--- src/rtl/serial_sub_if.sv ---
// Handshake and result bundle for the bit-serial subtractor.
interface serial_sub_if #(
  parameter int unsigned WIDTH = 8
) ();
  logic             start;
  logic [WIDTH-1:0] a;
  logic [WIDTH-1:0] b;
  logic             bin;
  logic             busy;
  logic             done;
  logic [WIDTH-1:0] diff;
  logic             bout;
  logic             ovf;

  // Requester side: issues operands, observes status and result
  modport master (
    output start, a, b, bin,
    input  busy, done, diff, bout, ovf
  );

  // Subtractor side: consumes operands, produces status and result
  modport slave (
    input  start, a, b, bin,
    output busy, done, diff, bout, ovf
  );
endinterface

--- src/rtl/serial_sub.sv ---
// Bit-serial subtractor: diff = a - b - bin, one full-subtractor cell per clock, LSB first.
module serial_sub #(
  parameter int unsigned WIDTH = 8
) (
  input  logic      clk,
  input  logic      rst,
  serial_sub_if.slave bus
);

  localparam int unsigned CW = (WIDTH > 1) ? $clog2(WIDTH) : 1;

  typedef enum logic {
    IDLE = 1'b0,
    RUN  = 1'b1
  } state_t;

  state_t           state;
  state_t           state_nxt;

  logic [WIDTH-1:0] op_a;
  logic [WIDTH-1:0] op_b;
  logic [WIDTH-1:0] res;
  logic [CW-1:0]    cnt;
  logic             br;

  logic             busy_q;
  logic             done_q;
  logic [WIDTH-1:0] diff_q;
  logic             bout_q;
  logic             ovf_q;

  logic             accept_c;
  logic             last_c;
  logic             d_c;
  logic             br_nxt_c;

  // Full-subtractor cell on the current LSBs of the working operands
  always_comb begin
    d_c      = op_a[0] ^ op_b[0] ^ br;
    br_nxt_c = (~op_a[0] & op_b[0]) | (br & ~(op_a[0] ^ op_b[0]));
  end

  // State register
  always_ff @(posedge clk or posedge rst) begin
    if (rst) begin
      state <= IDLE;
    end else begin
      state <= state_nxt;
    end
  end

  // Next-state: accept a request when idle, return to idle after the MSB
  always_comb begin
    state_nxt = state;
    accept_c  = 1'b0;
    last_c    = 1'b0;
    case (state)
      IDLE: begin
        if (bus.start) begin
          accept_c  = 1'b1;
          state_nxt = RUN;
        end
      end
      RUN: begin
        if (cnt == CW'(WIDTH - 1)) begin
          last_c    = 1'b1;
          state_nxt = IDLE;
        end
      end
      default: state_nxt = IDLE;
    endcase
  end

  // Operand capture, serial datapath and registered results
  always_ff @(posedge clk or posedge rst) begin
    if (rst) begin
      op_a   <= '0;
      op_b   <= '0;
      res    <= '0;
      cnt    <= '0;
      br     <= 1'b0;
      busy_q <= 1'b0;
      done_q <= 1'b0;
      diff_q <= '0;
      bout_q <= 1'b0;
      ovf_q  <= 1'b0;
    end else begin
      done_q <= 1'b0;
      if (accept_c) begin
        op_a   <= bus.a;
        op_b   <= bus.b;
        br     <= bus.bin;
        cnt    <= '0;
        busy_q <= 1'b1;
      end else if (state == RUN) begin
        op_a <= op_a >> 1;
        op_b <= op_b >> 1;
        br   <= br_nxt_c;
        res  <= {d_c, res[WIDTH-1:1]};
        cnt  <= cnt + CW'(1);
        if (last_c) begin
          // br here is the borrow into the MSB cell
          diff_q <= {d_c, res[WIDTH-1:1]};
          bout_q <= br_nxt_c;
          ovf_q  <= br ^ br_nxt_c;
          done_q <= 1'b1;
          busy_q <= 1'b0;
        end
      end
    end
  end

  assign bus.busy = busy_q;
  assign bus.done = done_q;
  assign bus.diff = diff_q;
  assign bus.bout = bout_q;
  assign bus.ovf  = ovf_q;

endmodule

--- src/flat_wrapper.sv ---
// flat-port wrapper written by rule: the top's interface ports become plain ports
module serial_sub_flat 
#(
  parameter int unsigned WIDTH = 8
)
  (clk, rst, bus_start, bus_a, bus_b, bus_bin, bus_busy, bus_done, bus_diff, bus_bout, bus_ovf);
  serial_sub_if #(.WIDTH(WIDTH)) bus_i ();
  input  logic clk;
  input  logic rst;
  input wire logic [$bits(bus_i.start)-1:0] bus_start;
  input wire logic [$bits(bus_i.a)-1:0] bus_a;
  input wire logic [$bits(bus_i.b)-1:0] bus_b;
  input wire logic [$bits(bus_i.bin)-1:0] bus_bin;
  output wire logic [$bits(bus_i.busy)-1:0] bus_busy;
  output wire logic [$bits(bus_i.done)-1:0] bus_done;
  output wire logic [$bits(bus_i.diff)-1:0] bus_diff;
  output wire logic [$bits(bus_i.bout)-1:0] bus_bout;
  output wire logic [$bits(bus_i.ovf)-1:0] bus_ovf;
  assign bus_i.start = bus_start;
  assign bus_i.a = bus_a;
  assign bus_i.b = bus_b;
  assign bus_i.bin = bus_bin;
  assign bus_busy = bus_i.busy;
  assign bus_done = bus_i.done;
  assign bus_diff = bus_i.diff;
  assign bus_bout = bus_i.bout;
  assign bus_ovf = bus_i.ovf;
  serial_sub #(.WIDTH(WIDTH)) u_core (.clk(clk), .rst(rst), .bus(bus_i));
endmodule
--- config.mk ---
export PLATFORM = ihp-sg13g2
export DESIGN_NAME = serial_sub_flat
export DESIGN_NICKNAME = d
export VERILOG_FILES = /design/src/rtl/serial_sub_if.sv /design/src/rtl/serial_sub.sv /design/src/flat_wrapper.sv
export SDC_FILE = /design/constraint.sdc
export NUM_CORES = 1
export LEC_CHECK = 0
export CAP_MARGIN = 25
export CORE_MARGIN = 25
export CORE_UTILIZATION = 60
export DETAILED_ROUTE_END_ITERATION = 8
export DONT_BUFFER_PORTS = 1
export PLACE_DENSITY_LB_ADDON = 0.12
export SLEW_MARGIN = 15
export SYNTH_ARGS = -nofsm -noshare
export SYNTH_HDL_FRONTEND = slang
export SYNTH_SLANG_ARGS = --single-unit
--- constraint.sdc ---
create_clock -name clk -period 3.2 [get_ports clk]
set_input_delay 0.48 -clock clk [delete_from_list [all_inputs] [get_ports clk]]
set_output_delay 0.48 -clock clk [all_outputs]
set_load 0.02 [all_outputs]
--- ihp-sg13g2_excerpts/config.mk ---
# Excerpt of ihp-sg13g2/config.mk
# The design's config.mk overrides what is set with ?=.
export DONT_USE_CELLS += \
sg13g2_lgcp_1 \
sg13g2_sighold \
sg13g2_slgcp_1 \
sg13g2_dfrbp_2
export MIN_ROUTING_LAYER    ?= Metal2
export MAX_ROUTING_LAYER    ?= Metal5
--- ihp-sg13g2_excerpts/tech.lef ---
# Excerpt of ihp-sg13g2/lef/sg13g2_tech.lef
LAYER Metal1
  TYPE ROUTING ;
  DIRECTION HORIZONTAL ;
  PITCH 0.42 ;
  WIDTH 0.16 ;
END Metal1
LAYER Metal2
  TYPE ROUTING ;
  DIRECTION VERTICAL ;
  PITCH 0.48 ;
  WIDTH 0.20 ;
END Metal2
LAYER Metal3
  TYPE ROUTING ;
  DIRECTION HORIZONTAL ;
  PITCH 0.42 ;
  WIDTH 0.20 ;
END Metal3
LAYER Metal4
  TYPE ROUTING ;
  DIRECTION VERTICAL ;
  PITCH 0.48 ;
  WIDTH 0.20 ;
END Metal4
LAYER Metal5
  TYPE ROUTING ;
  DIRECTION HORIZONTAL ;
  PITCH 0.42 ;
  WIDTH 0.20 ;
END Metal5
# Excerpt of ihp-sg13g2/lef/sg13g2_stdcell.lef
SITE CoreSite
  CLASS CORE ;
  SIZE 0.48 BY 3.78 ;
END CoreSite
--- ihp-sg13g2_excerpts/setRC.tcl ---
# Excerpt of ihp-sg13g2/setRC.tcl
# Resistance in kohm and capacitance in pF, per um of wire. Final timing uses extracted values instead.
set_layer_rc -layer Metal2 -resistance 2.53519E-03 -capacitance 1.69121E-04
set_layer_rc -layer Metal3 -resistance 1.54329E-03 -capacitance 1.82832E-04
set_layer_rc -layer Metal4 -resistance 6.31424E-04 -capacitance 1.66454E-04
set_layer_rc -layer Metal5 -resistance 6.84051E-04 -capacitance 8.57431E-05
set_wire_rc -signal -resistance 2.07259E-03 -capacitance 1.73072E-04
set_wire_rc -clock -resistance 2.48603E-03 -capacitance 1.44812E-04
--- ihp-sg13g2_excerpts/cells.lib ---
/* Excerpt of the cell library that the flow read, with its values unchanged. Cells: for some kinds
   of gate, the type with the most total area after synthesis of run 1. Some cells of the worst
   setup path after synthesis of run 1 are included. Delay tables are given for some arcs of that
   path, cut to the rows and columns near its slews and loads. Where several tables fit an arc's
   edges, the slowest sets its delay; tables that set no delay on this path are left out. Further
   tables are examples, with their first few index points only. Everything else is left out. */
/* ihp-sg13g2/lib/sg13g2_stdcell_typ_1p20V_25C.lib */
library (sg13g2_stdcell_typ_1p20V_25C) {
  delay_model : table_lookup;
  capacitive_load_unit (1,pf);
  leakage_power_unit : "1pW";
  time_unit : "1ns";
  voltage_unit : "1V";
  nom_temperature : 25;
  nom_voltage : 1.2;
  operating_conditions (sg13g2_stdcell_typ_1p20V_25C) {
    process : 1;
    temperature : 25;
    voltage : 1.2;
  }
  power_lut_template (POWER_7x7ds1) {
    variable_1 : input_transition_time;
    variable_2 : total_output_net_capacitance;
  }
  lu_table_template (TIMING_DELAY_7x7ds1) {
    variable_1 : input_net_transition;
    variable_2 : total_output_net_capacitance;
  }
  power_lut_template (passive_POWER_7x1ds1) {
    variable_1 : input_transition_time;
  }
  cell (sg13g2_a21oi_1) {
    area : 9.072;
    pin (Y) {
      direction : "output";
      function : "!((A1*A2)+B1)";
      max_capacitance : 0.3;
      timing () {
        related_pin : "B1";
        timing_sense : negative_unate;
        timing_type : combinational;
        when : "(A1 * !A2)";
        cell_fall (TIMING_DELAY_7x7ds1) {
          index_1 ("0.0186, 0.0966");
          index_2 ("0.001, 0.0234");
          values ( \
            "0.0222611, 0.0743531", \
            "0.0440485, 0.120523" \
          );
        }
      }
    }
    pin (A1) {
      direction : "input";
      capacitance : 0.00301392;
      rise_capacitance : 0.00298592;
      fall_capacitance : 0.00304192;
    }
    pin (A2) {
      direction : "input";
      capacitance : 0.00304949;
      rise_capacitance : 0.00309582;
      fall_capacitance : 0.00300316;
    }
    pin (B1) {
      direction : "input";
      capacitance : 0.00287829;
      rise_capacitance : 0.0029488;
      fall_capacitance : 0.00280779;
    }
  }
  cell (sg13g2_buf_2) {
    area : 9.072;
    pin (X) {
      direction : "output";
      function : "A";
      max_capacitance : 0.6;
      timing () {
        related_pin : "A";
        timing_sense : positive_unate;
        timing_type : combinational;
        cell_fall (TIMING_DELAY_7x7ds1) {
          index_1 ("0.0186, 0.0966");
          index_2 ("0.001, 0.0468");
          values ( \
            "0.0610477, 0.122568", \
            "0.0973287, 0.160149" \
          );
        }
      }
    }
    pin (A) {
      direction : "input";
      capacitance : 0.00261926;
      rise_capacitance : 0.002663;
      fall_capacitance : 0.00257552;
    }
  }
  cell (sg13g2_dfrbpq_1) {
    area : 48.9888;
    cell_leakage_power : 510.516;
    pin (Q) {
      direction : "output";
      function : "IQ";
      max_capacitance : 0.3;
    }
    pin (CLK) {
      direction : "input";
      capacitance : 0.00276968;
      rise_capacitance : 0.00296935;
      fall_capacitance : 0.00253673;
      internal_power () {
        rise_power (passive_POWER_7x1ds1) {
          index_1 ("0.0186, 0.0966, 0.174");
          values ( \
            "0.0110468, 0.0106605, 0.0106869" \
          );
        }
      }
    }
    pin (D) {
      direction : "input";
      capacitance : 0.00141962;
      rise_capacitance : 0.00140953;
      fall_capacitance : 0.00142972;
    }
    pin (RESET_B) {
      direction : "input";
      capacitance : 0.00508666;
      rise_capacitance : 0.00509659;
      fall_capacitance : 0.00507838;
    }
    ff (IQ,IQN) {
      clear : "RESET_B'";
      clocked_on : "CLK";
      next_state : "D";
    }
  }
  cell (sg13g2_mux2_1) {
    area : 18.144;
    cell_leakage_power : 246.339;
    pin (X) {
      direction : "output";
      function : "(!S*A0)+(S*A1)";
      max_capacitance : 0.3;
      internal_power () {
        related_pin : "S";
        rise_power (POWER_7x7ds1) {
          index_1 ("0.0186, 0.0966, 0.174");
          index_2 ("0.001, 0.0234, 0.039");
          values ( \
            "0.00907677, 0.00945737, 0.00948487", \
            "0.00898543, 0.00934673, 0.00940513", \
            "0.00895423, 0.00924473, 0.00930633" \
          );
        }
      }
    }
    pin (A0) {
      direction : "input";
      capacitance : 0.00278055;
      rise_capacitance : 0.00282301;
      fall_capacitance : 0.00273808;
    }
    pin (A1) {
      direction : "input";
      capacitance : 0.00288461;
      rise_capacitance : 0.0029269;
      fall_capacitance : 0.00284232;
    }
    pin (S) {
      direction : "input";
      capacitance : 0.00505031;
      rise_capacitance : 0.00509659;
      fall_capacitance : 0.00500403;
    }
  }
  cell (sg13g2_nand2_1) {
    area : 7.2576;
    cell_leakage_power : 81.2456;
    pin (Y) {
      direction : "output";
      function : "!(A*B)";
      max_capacitance : 0.3;
    }
    pin (A) {
      direction : "input";
      capacitance : 0.00288593;
      rise_capacitance : 0.00292764;
      fall_capacitance : 0.00284422;
    }
    pin (B) {
      direction : "input";
      capacitance : 0.00297812;
      rise_capacitance : 0.00309603;
      fall_capacitance : 0.0028602;
    }
  }
  cell (sg13g2_nor2b_1) {
    area : 9.072;
    cell_leakage_power : 130.258;
    pin (Y) {
      direction : "output";
      function : "!(A+!B_N)";
      max_capacitance : 0.3;
      timing () {
        related_pin : "A";
        timing_sense : negative_unate;
        timing_type : combinational;
        cell_rise (TIMING_DELAY_7x7ds1) {
          index_1 ("0.0186, 0.0966, 0.174");
          index_2 ("0.001, 0.0234");
          values ( \
            "0.035322, 0.168088", \
            "0.0582541, 0.20336", \
            "0.0706163, 0.236802" \
          );
        }
      }
    }
    pin (A) {
      direction : "input";
      capacitance : 0.00292348;
      rise_capacitance : 0.00299738;
      fall_capacitance : 0.00284958;
    }
    pin (B_N) {
      direction : "input";
      capacitance : 0.00226593;
      rise_capacitance : 0.00229613;
      fall_capacitance : 0.00223574;
    }
  }
  cell (sg13g2_o21ai_1) {
    area : 9.072;
    cell_leakage_power : 126.64;
    pin (Y) {
      direction : "output";
      function : "!((A1+A2)*B1)";
      max_capacitance : 0.3;
      timing () {
        related_pin : "A2";
        timing_sense : negative_unate;
        timing_type : combinational;
        cell_rise (TIMING_DELAY_7x7ds1) {
          index_1 ("0.0186, 0.0966");
          index_2 ("0.001, 0.0234, 0.039");
          values ( \
            "0.0584838, 0.216364, 0.323736", \
            "0.0878974, 0.251992, 0.359716" \
          );
        }
      }
    }
    pin (A1) {
      direction : "input";
      capacitance : 0.00337155;
      rise_capacitance : 0.00346418;
      fall_capacitance : 0.00327892;
    }
    pin (A2) {
      direction : "input";
      capacitance : 0.0033406;
      rise_capacitance : 0.00352754;
      fall_capacitance : 0.00315366;
    }
    pin (B1) {
      direction : "input";
      capacitance : 0.00320963;
      rise_capacitance : 0.00329962;
      fall_capacitance : 0.00311964;
    }
  }
}
## The excerpt's cells in the synthesized netlist of run 1

Cells by type:

| library cell | count | total area (um2) |
|---|---|---|
| dfrbpq_1 | 40 | 1959.6 |
| mux2_1 | 16 | 290.3 |
| o21ai_1 | 23 | 208.7 |
| nor2b_1 | 18 | 163.3 |
| nand2_1 | 22 | 159.7 |
| a21oi_1 | 16 | 145.2 |
| buf_2 | 5 | 45.4 |
| types not in the excerpt (11) | 22 | 230.4 |
| total | 162 | 3202.4 |

## Slew, load and delay along the worst setup path after synthesis of run 1

OpenSTA, ideal clock, no wires.

- Path kind: in2reg
- Arrival at the input port: 0.4800 ns

Arc by arc:

| library cell | pins | transitions | input transition (ns) | fanout | load (pF) | cell delay (ns) |
|---|---|---|---|---|---|---|
| buf_2 | A -> X | fall -> fall | 0.0000 | 9 | 0.0264 | 0.0863 |
| buf_2 | A -> X | fall -> fall | 0.0520 | 10 | 0.0285 | 0.1139 |
| nor2b_1 | A -> Y | fall -> rise | 0.0562 | 1 | 0.0030 | 0.0584 |
| a21oi_1 | B1 -> Y | rise -> fall | 0.0507 | 1 | 0.0032 | 0.0372 |
| o21ai_1 | A2 -> Y | fall -> rise | 0.0449 | 1 | 0.0014 | 0.0713 |

- Arrival: 0.8471 ns
- Required time: 3.0718 ns
- Path slack: 2.2247 ns

==> flow_summary.json, run 1 <==
{
  "regToRegEndpoint": "u_core.bus.diff[5]$_DFFE_PP0P_",
  "n_antenna_cell": 0,
  "grt_pass1_wl_mm": 7.29,
  "netlist.area_leader.share": 0.612,
  "syn_area_sq_mm": 0.00320,
  "cts.sink_count": 40,
  "ys_ff_latch": 40,
  "finalSetupViolCount": 0,
  "whs_endpoint": "u_core.op_b[1]$_DFFE_PP0P_",
  "dp_hpwl_mm": 3.51,
  "worstSetupPathType": "reg -> reg",
  "ff2ff_setup_slack_ns": 2.11,
  "finalMaxSlewViolations": 0,
  "cts_tree": "done",
  "clock_latency_ns": 0.22,
  "synth_nets": 182,
  "cts_root_buf": "buf_4",
  "pin_count": 32,
  "via_per_inst": 6.18,
  "whs_path_depth": 2,
  "dieWidth_um": 123,
  "grt_pass1_vias": 1115,
  "gp_congestion": 0.466,
  "status": "finished, final reports clean",
  "cellLeakagePower_nw": 122,
  "cp.required_ns": 3.30,
  "finalHoldViolCount": 0,
  "port-buffer-count": 0,
  "postSynthCellCount": 162,
  "route.detailed.drc": 0,
  "worstHoldPathType": "reg -> reg",
  "fin_area_sq_mm": 0.00330,
  "postCtsSetupRepairBufs": 0,
  "track_usage": 0.0434,
  "antenna_found_initial": 0,
  "drv_fanout": 0,
  "worstSetupStartpointType": "flip-flop",
  "grt_max_degree": 37,
  "seq_area_frac_synth": 0.612,
  "synth_cell_types": 18,
  "drive_above_1_share": 0.0520,
  "wirelength_mm": 4.55,
  "layout.nets": 195,
  "fin_setup_tns_ns": 0,
  "dr.first_iter.drc_count": 46,
  "ctsResizeCount": 0,
  "ant_nets": 0,
  "reg2regPathDepth": 4,
  "vias": 1069,
  "pre_cts_slack_ns": 1.92,
  "peakVddDrop_mv": 1.79,
  "fin_skew_ns": 0.00296,
  "end_kind": "flip-flop",
  "syn_to_final_growth_pct": 3.00,
  "netlist.top_cell.by_area": "dfrbpq_1",
  "min_from": "u_core.op_b[2]$_DFFE_PP0P_",
  "clk_pin_slew_ns": 0.04,
  "die_h_um": 123,
  "dieArea_sq_mm": 0.0151,
  "clk_path_buf_depth": 2,
  "avgSynthCellArea_sq_um": 19.8,
  "layout_setup_ws_ns": 2.11,
  "dpl_cell_area_sq_mm": 0.00317,
  "cts.hold.buffers_added": 0,
  "maxCapViolations": 0,
  "drtPass1Iterations": 4,
  "utilization": 0.669,
  "worstReg2RegStart": "u_core.cnt[0]$_DFFE_PP0P_",
  "initial_core_util": 0.649,
  "fmax_mhz": 918,
  "wl_per_cell_um": 26.3,
  "slew_headroom": 0.909,
  "tap_cells": 0,
  "cts_max_level": 3,
  "grt.overflow.total": 0,
  "worst_pin_slew_ns": 0.227,
  "finalCritPeriodShare": 0.340,
  "num_rows": 18,
  "cp.arrival_ns": 1.19,
  "synth_area_leaders": "dfrbpq_1, mux2_1, o21ai_1",
  "powerDensity_mw_per_mm2": 490,
  "cts_made_buffers": 9,
  "rsz0062_at_grt": "no",
  "cp_max_fo": 7,
  "fin_crit_ns": 1.09,
  "finalPower_w": 0.00162,
  "core_sq_mm": 0.00493,
  "yosys_warnings": 1
}
Yosys cell counts:
cell	instances
nor2_1	2
nand2b_1	3
inv_1	5
a22oi_1	1
nor2b_1	18
xor2_1	1
a21oi_1	16
o21ai_1	23
nand4_1	1
xnor2_1	2
mux2_1	16
buf_2	5
nand2_1	22
dfrbpq_1	40
buf_1	3
buf_8	2
buf_4	1
a21o_1	1
cell usage in the layout (no fill, tap or decap), drive strengths merged:
master	synthesis	final
a21o	1	1
a21oi	16	16
a22oi	1	1
buf	11	22
dfrbpq	40	40
inv	5	5
mux2	16	16
nand2	22	22
nand2b	3	3
nand4	1	1
nor2	2	2
nor2b	18	18
o21ai	23	23
xnor2	2	2
xor2	1	1
worst max-delay path by stage:
stage                              start                        endpoint  slack [ns]  cells after the start
3_3_place_gp                         rst       u_core.res[2]$_DFFE_PP0P_        1.96                      3
6_report       u_core.cnt[0]$_DFFE_PP0P_  u_core.bus.diff[5]$_DFFE_PP0P_        2.11                      4
4_1_cts           u_core.state$_DFF_PP0_  u_core.bus.diff[5]$_DFFE_PP0P_        2.10                      4
5_1_grt        u_core.cnt[0]$_DFFE_PP0P_  u_core.bus.diff[5]$_DFFE_PP0P_        2.02                      4
2_1_floorplan                        rst           u_core.br$_DFFE_PP0P_        1.82                      1
3_5_place_dp                         rst  u_core.bus.diff[0]$_DFFE_PP0P_        1.92                      3
layout make-up:
cell class                 count  area (sq um)
fill                         223          1630
multi-input combinational    106          1090
sequential                    40          1960
inverter                       5          27.2
timing repair buffer          13          94.3
clock buffer                   9           131
per-stage QoR:
step                      hold slack (ns)  instances
after floorplan                     0.260        162
after global placement              0.268        164
after detailed placement            0.274        164
after CTS                           0.280        173
after global routing                0.301        173
final                               0.282        173
per-layer routing:
| layer | vias up | track usage | routed length [um] |
|---|---|---|---|
| Metal1 | 594 | - | - |
| Metal2 | 467 | 0.107 | 2480 |
| Metal3 | 8 | 0.0705 | 2050 |
| Metal4 | 0 | 0 | 21 |
| Metal5 | - | 0 | 0 |
cell families after synthesis:
group                  count (synthesis)  share of synthesized area
AO/OA/AOI/OAI                         41                      0.118
buffers and inverters                 16                     0.0487
XOR/XNOR                               3                     0.0136
AND/OR/NAND/NOR                       46                      0.117
flip-flops                            40                      0.612
multiplexers                          16                     0.0907
where the power goes:
group	switching [W]	internal [W]	total (W)
clock	0.000101	0.000103	0.000204
combinational	0.000135	0.000175	0.000310
sequential	0.000132	0.000970	0.00110
total	0.000368	0.00125	0.00162
critical path, cell delays in order, from the launching register on:
cell      delay [ns]
dfrbpq_1        0.23
nand4_1         0.24
buf_1           0.20
buf_1           0.15
mux2_1          0.15
sequential cells by signal (all words and copies together), names as in the netlist, 3 cells and up:
name and flops:
u_core.bus.diff 8, u_core.op_a 8, u_core.op_b 8, u_core.res 7, u_core.cnt 3
(Power assumes the default switching activity.)
==> run 2, diff against run 1 <==
--- a/config.mk
+++ b/config.mk
@@ -7,7 +7,7 @@
 export LEC_CHECK = 0
 export CAP_MARGIN = 25
 export CORE_MARGIN = 25
-export CORE_UTILIZATION = 60
+export CORE_UTILIZATION = 54
 export DETAILED_ROUTE_END_ITERATION = 8
 export DONT_BUFFER_PORTS = 1
 export PLACE_DENSITY_LB_ADDON = 0.12
==> constraint.sdc (replaced) <==
create_clock -name clk -period 0.9 [get_ports clk]
set_input_delay 0.135 -clock clk [delete_from_list [all_inputs] [get_ports clk]]
set_output_delay 0.135 -clock clk [all_outputs]
set_load 0.02 [all_outputs]
==> flow_summary.json, run 2 (synthesis results as in run 1) <==
{
  "status": "finished, final reports clean",
  "wirelength_mm": 5.12,
  "finalCritPeriodShare": 0.926,
  "p_clk_frac": 0.125,
  "wl_per_cell_um": 28.7,
  "worstSetupStartpointType": "flip-flop",
  "gp_congestion": 0.487,
  "track_usage": 0.0476,
  "die_h_um": 127,
  "fmax_mhz": 1200,
  "wl_metal4_um": 145,
  "cp_max_fo": 8,
  "dieWidth_um": 127,
  "port-buffer-count": 0,
  "end_kind": "flip-flop",
  "cts_root_buf": "buf_4",
  "slew_headroom": 0.911,
  "finalMaxSlewViolations": 0,
  "cts_tree": "done",
  "initial_core_util": 0.584,
  "clk_path_buf_depth": 2,
  "final_cell_mix": "dfrbpq_1, o21ai_1, nand2_1, nor2b_1",
  "layout.nets": 200,
  "num_rows": 19,
  "multi_input_area_sq_mm": 0.00109,
  "fin_skew_ns": 0.00578,
  "clock_latency_ns": 0.22,
  "finalHoldViolCount": 0,
  "drive_above_1_share": 0.0730,
  "ant_nets": 0,
  "drtPass1Iterations": 4,
  "crit_start": "u_core.cnt[1]$_DFFE_PP0P_",
  "seqPwrFrac": 0.669,
  "syn_to_final_growth_pct": 4.99,
  "clk_pin_slew_ns": 0.04,
  "worst_pin_slew_ns": 0.223,
  "vias": 1135,
  "peakVddDrop_mv": 8.45,
  "p_sw_frac": 0.233,
  "p_comb_frac": 0.206,
  "grt.overflow.total": 0,
  "dieArea_sq_mm": 0.0161,
  "dr.first_iter.drc_count": 59,
  "regArea_sq_mm": 0.00196,
  "grt_max_degree": 37,
  "p_int_w": 0.00449,
  "fin_setup_tns_ns": 0,
  "worstSetupPathType": "reg -> reg",
  "core_sq_mm": 0.00548,
  "final_common_cell": "dfrbpq_1",
  "power.net_switching_w": 0.00136,
  "cp.arrival_ns": 0.93,
  "fin_area_sq_mm": 0.00336,
  "route.detailed.drc": 0,
  "maxCapViolations": 0,
  "dp_hpwl_mm": 3.94,
  "powerDensity_mw_per_mm2": 1740,
  "top_layer_used": "Metal4",
  "placed_cells": 168,
  "dpl_cell_area_sq_mm": 0.00322,
  "worstReg2RegStart": "u_core.cnt[1]$_DFFE_PP0P_",
  "min_from": "bus_b[7]",
  "final_cells": 178,
  "utilization": 0.613,
  "pin_count": 32,
  "cp.required_ns": 1.00,
  "cts_made_buffers": 9,
  "cts_max_level": 3,
  "cts.sink_count": 40,
  "grt_pass1_vias": 1145,
  "cellLeakagePower_nw": 150,
  "fillers": 281,
  "fin_crit_ns": 0.833,
  "ff2ff_setup_slack_ns": 0.07,
  "tap_cells": 0,
  "drv_fanout": 0,
  "worstHoldPathType": "in -> reg",
  "finalSetupViolCount": 0,
  "antenna_found_initial": 0,
  "wl_metal3_mm": 2.08,
  "via_per_inst": 6.38,
  "n_antenna_cell": 0,
  "grt_pass1_wl_mm": 8.03,
  "whs_ns": 0.0300,
  "rsz0062_at_grt": "no",
  "wl_metal2_mm": 2.89
}
run 2: critical path, cell delays in order (launching register included):
cell      delay, ns
dfrbpq_1       0.22
nand4_1        0.15
buf_4          0.13
buf_8          0.09
mux2_1         0.12
run 2: path summary, 6_finish.rpt:
path | endpoint | cells after the start
worst max-delay path | u_core.bus.diff[2]$_DFFE_PP0P_ | 4
worst min-delay path | u_core.op_b[7]$_DFFE_PP0P_ | 2
worst max register to register | u_core.bus.diff[2]$_DFFE_PP0P_ | 4
worst min register to register | u_core.op_b[4]$_DFFE_PP0P_ | 2
max in group asynchronous | u_core.op_a[1]$_DFFE_PP0P_ | 2
min in group asynchronous | u_core.op_a[6]$_DFFE_PP0P_ | 1
run 2: per-layer routing:
layer / global-route usage / vias to the layer above
Metal1: - / 608
Metal2: 0.129 / 504
Metal3: 0.0687 / 23
Metal4: 0 / 0
Metal5: 0 / -
run 2: timing repair:
item	4_1_cts	5_1_grt
resized for setup	0	1
hold buffers	0	0
endpoints found under the setup margin	0	12
setup buffers	0	1
run 2: per-stage QoR:
step                power (W)  worst slack (ns)
finish                0.00586            0.0670
global route          0.00619            0.0175
CTS                   0.00591            0.0416
detailed placement    0.00517            0.0631
global placement      0.00511             0.101
floorplan             0.00487             0.123
run 2: cell type report:
cell class | count | share of cell area
multi-input combinational | 106 | 0.323
inverter | 5 | 0.00863
sequential | 40 | 0.583
timing repair buffer | 18 | 0.0464
clock buffer | 9 | 0.0389
run 2: power by group through the flow:
stage / logic [W] / registers [W] / clock network [W]
6_report: 0.00121 / 0.00392 / 0.000730
5_1_grt: 0.00135 / 0.00402 / 0.000830
4_1_cts: 0.00121 / 0.00395 / 0.000756
3_5_place_dp: 0.00119 / 0.00398 / 0
3_3_place_gp: 0.00115 / 0.00396 / 0
2_1_floorplan: 0.00105 / 0.00382 / 0
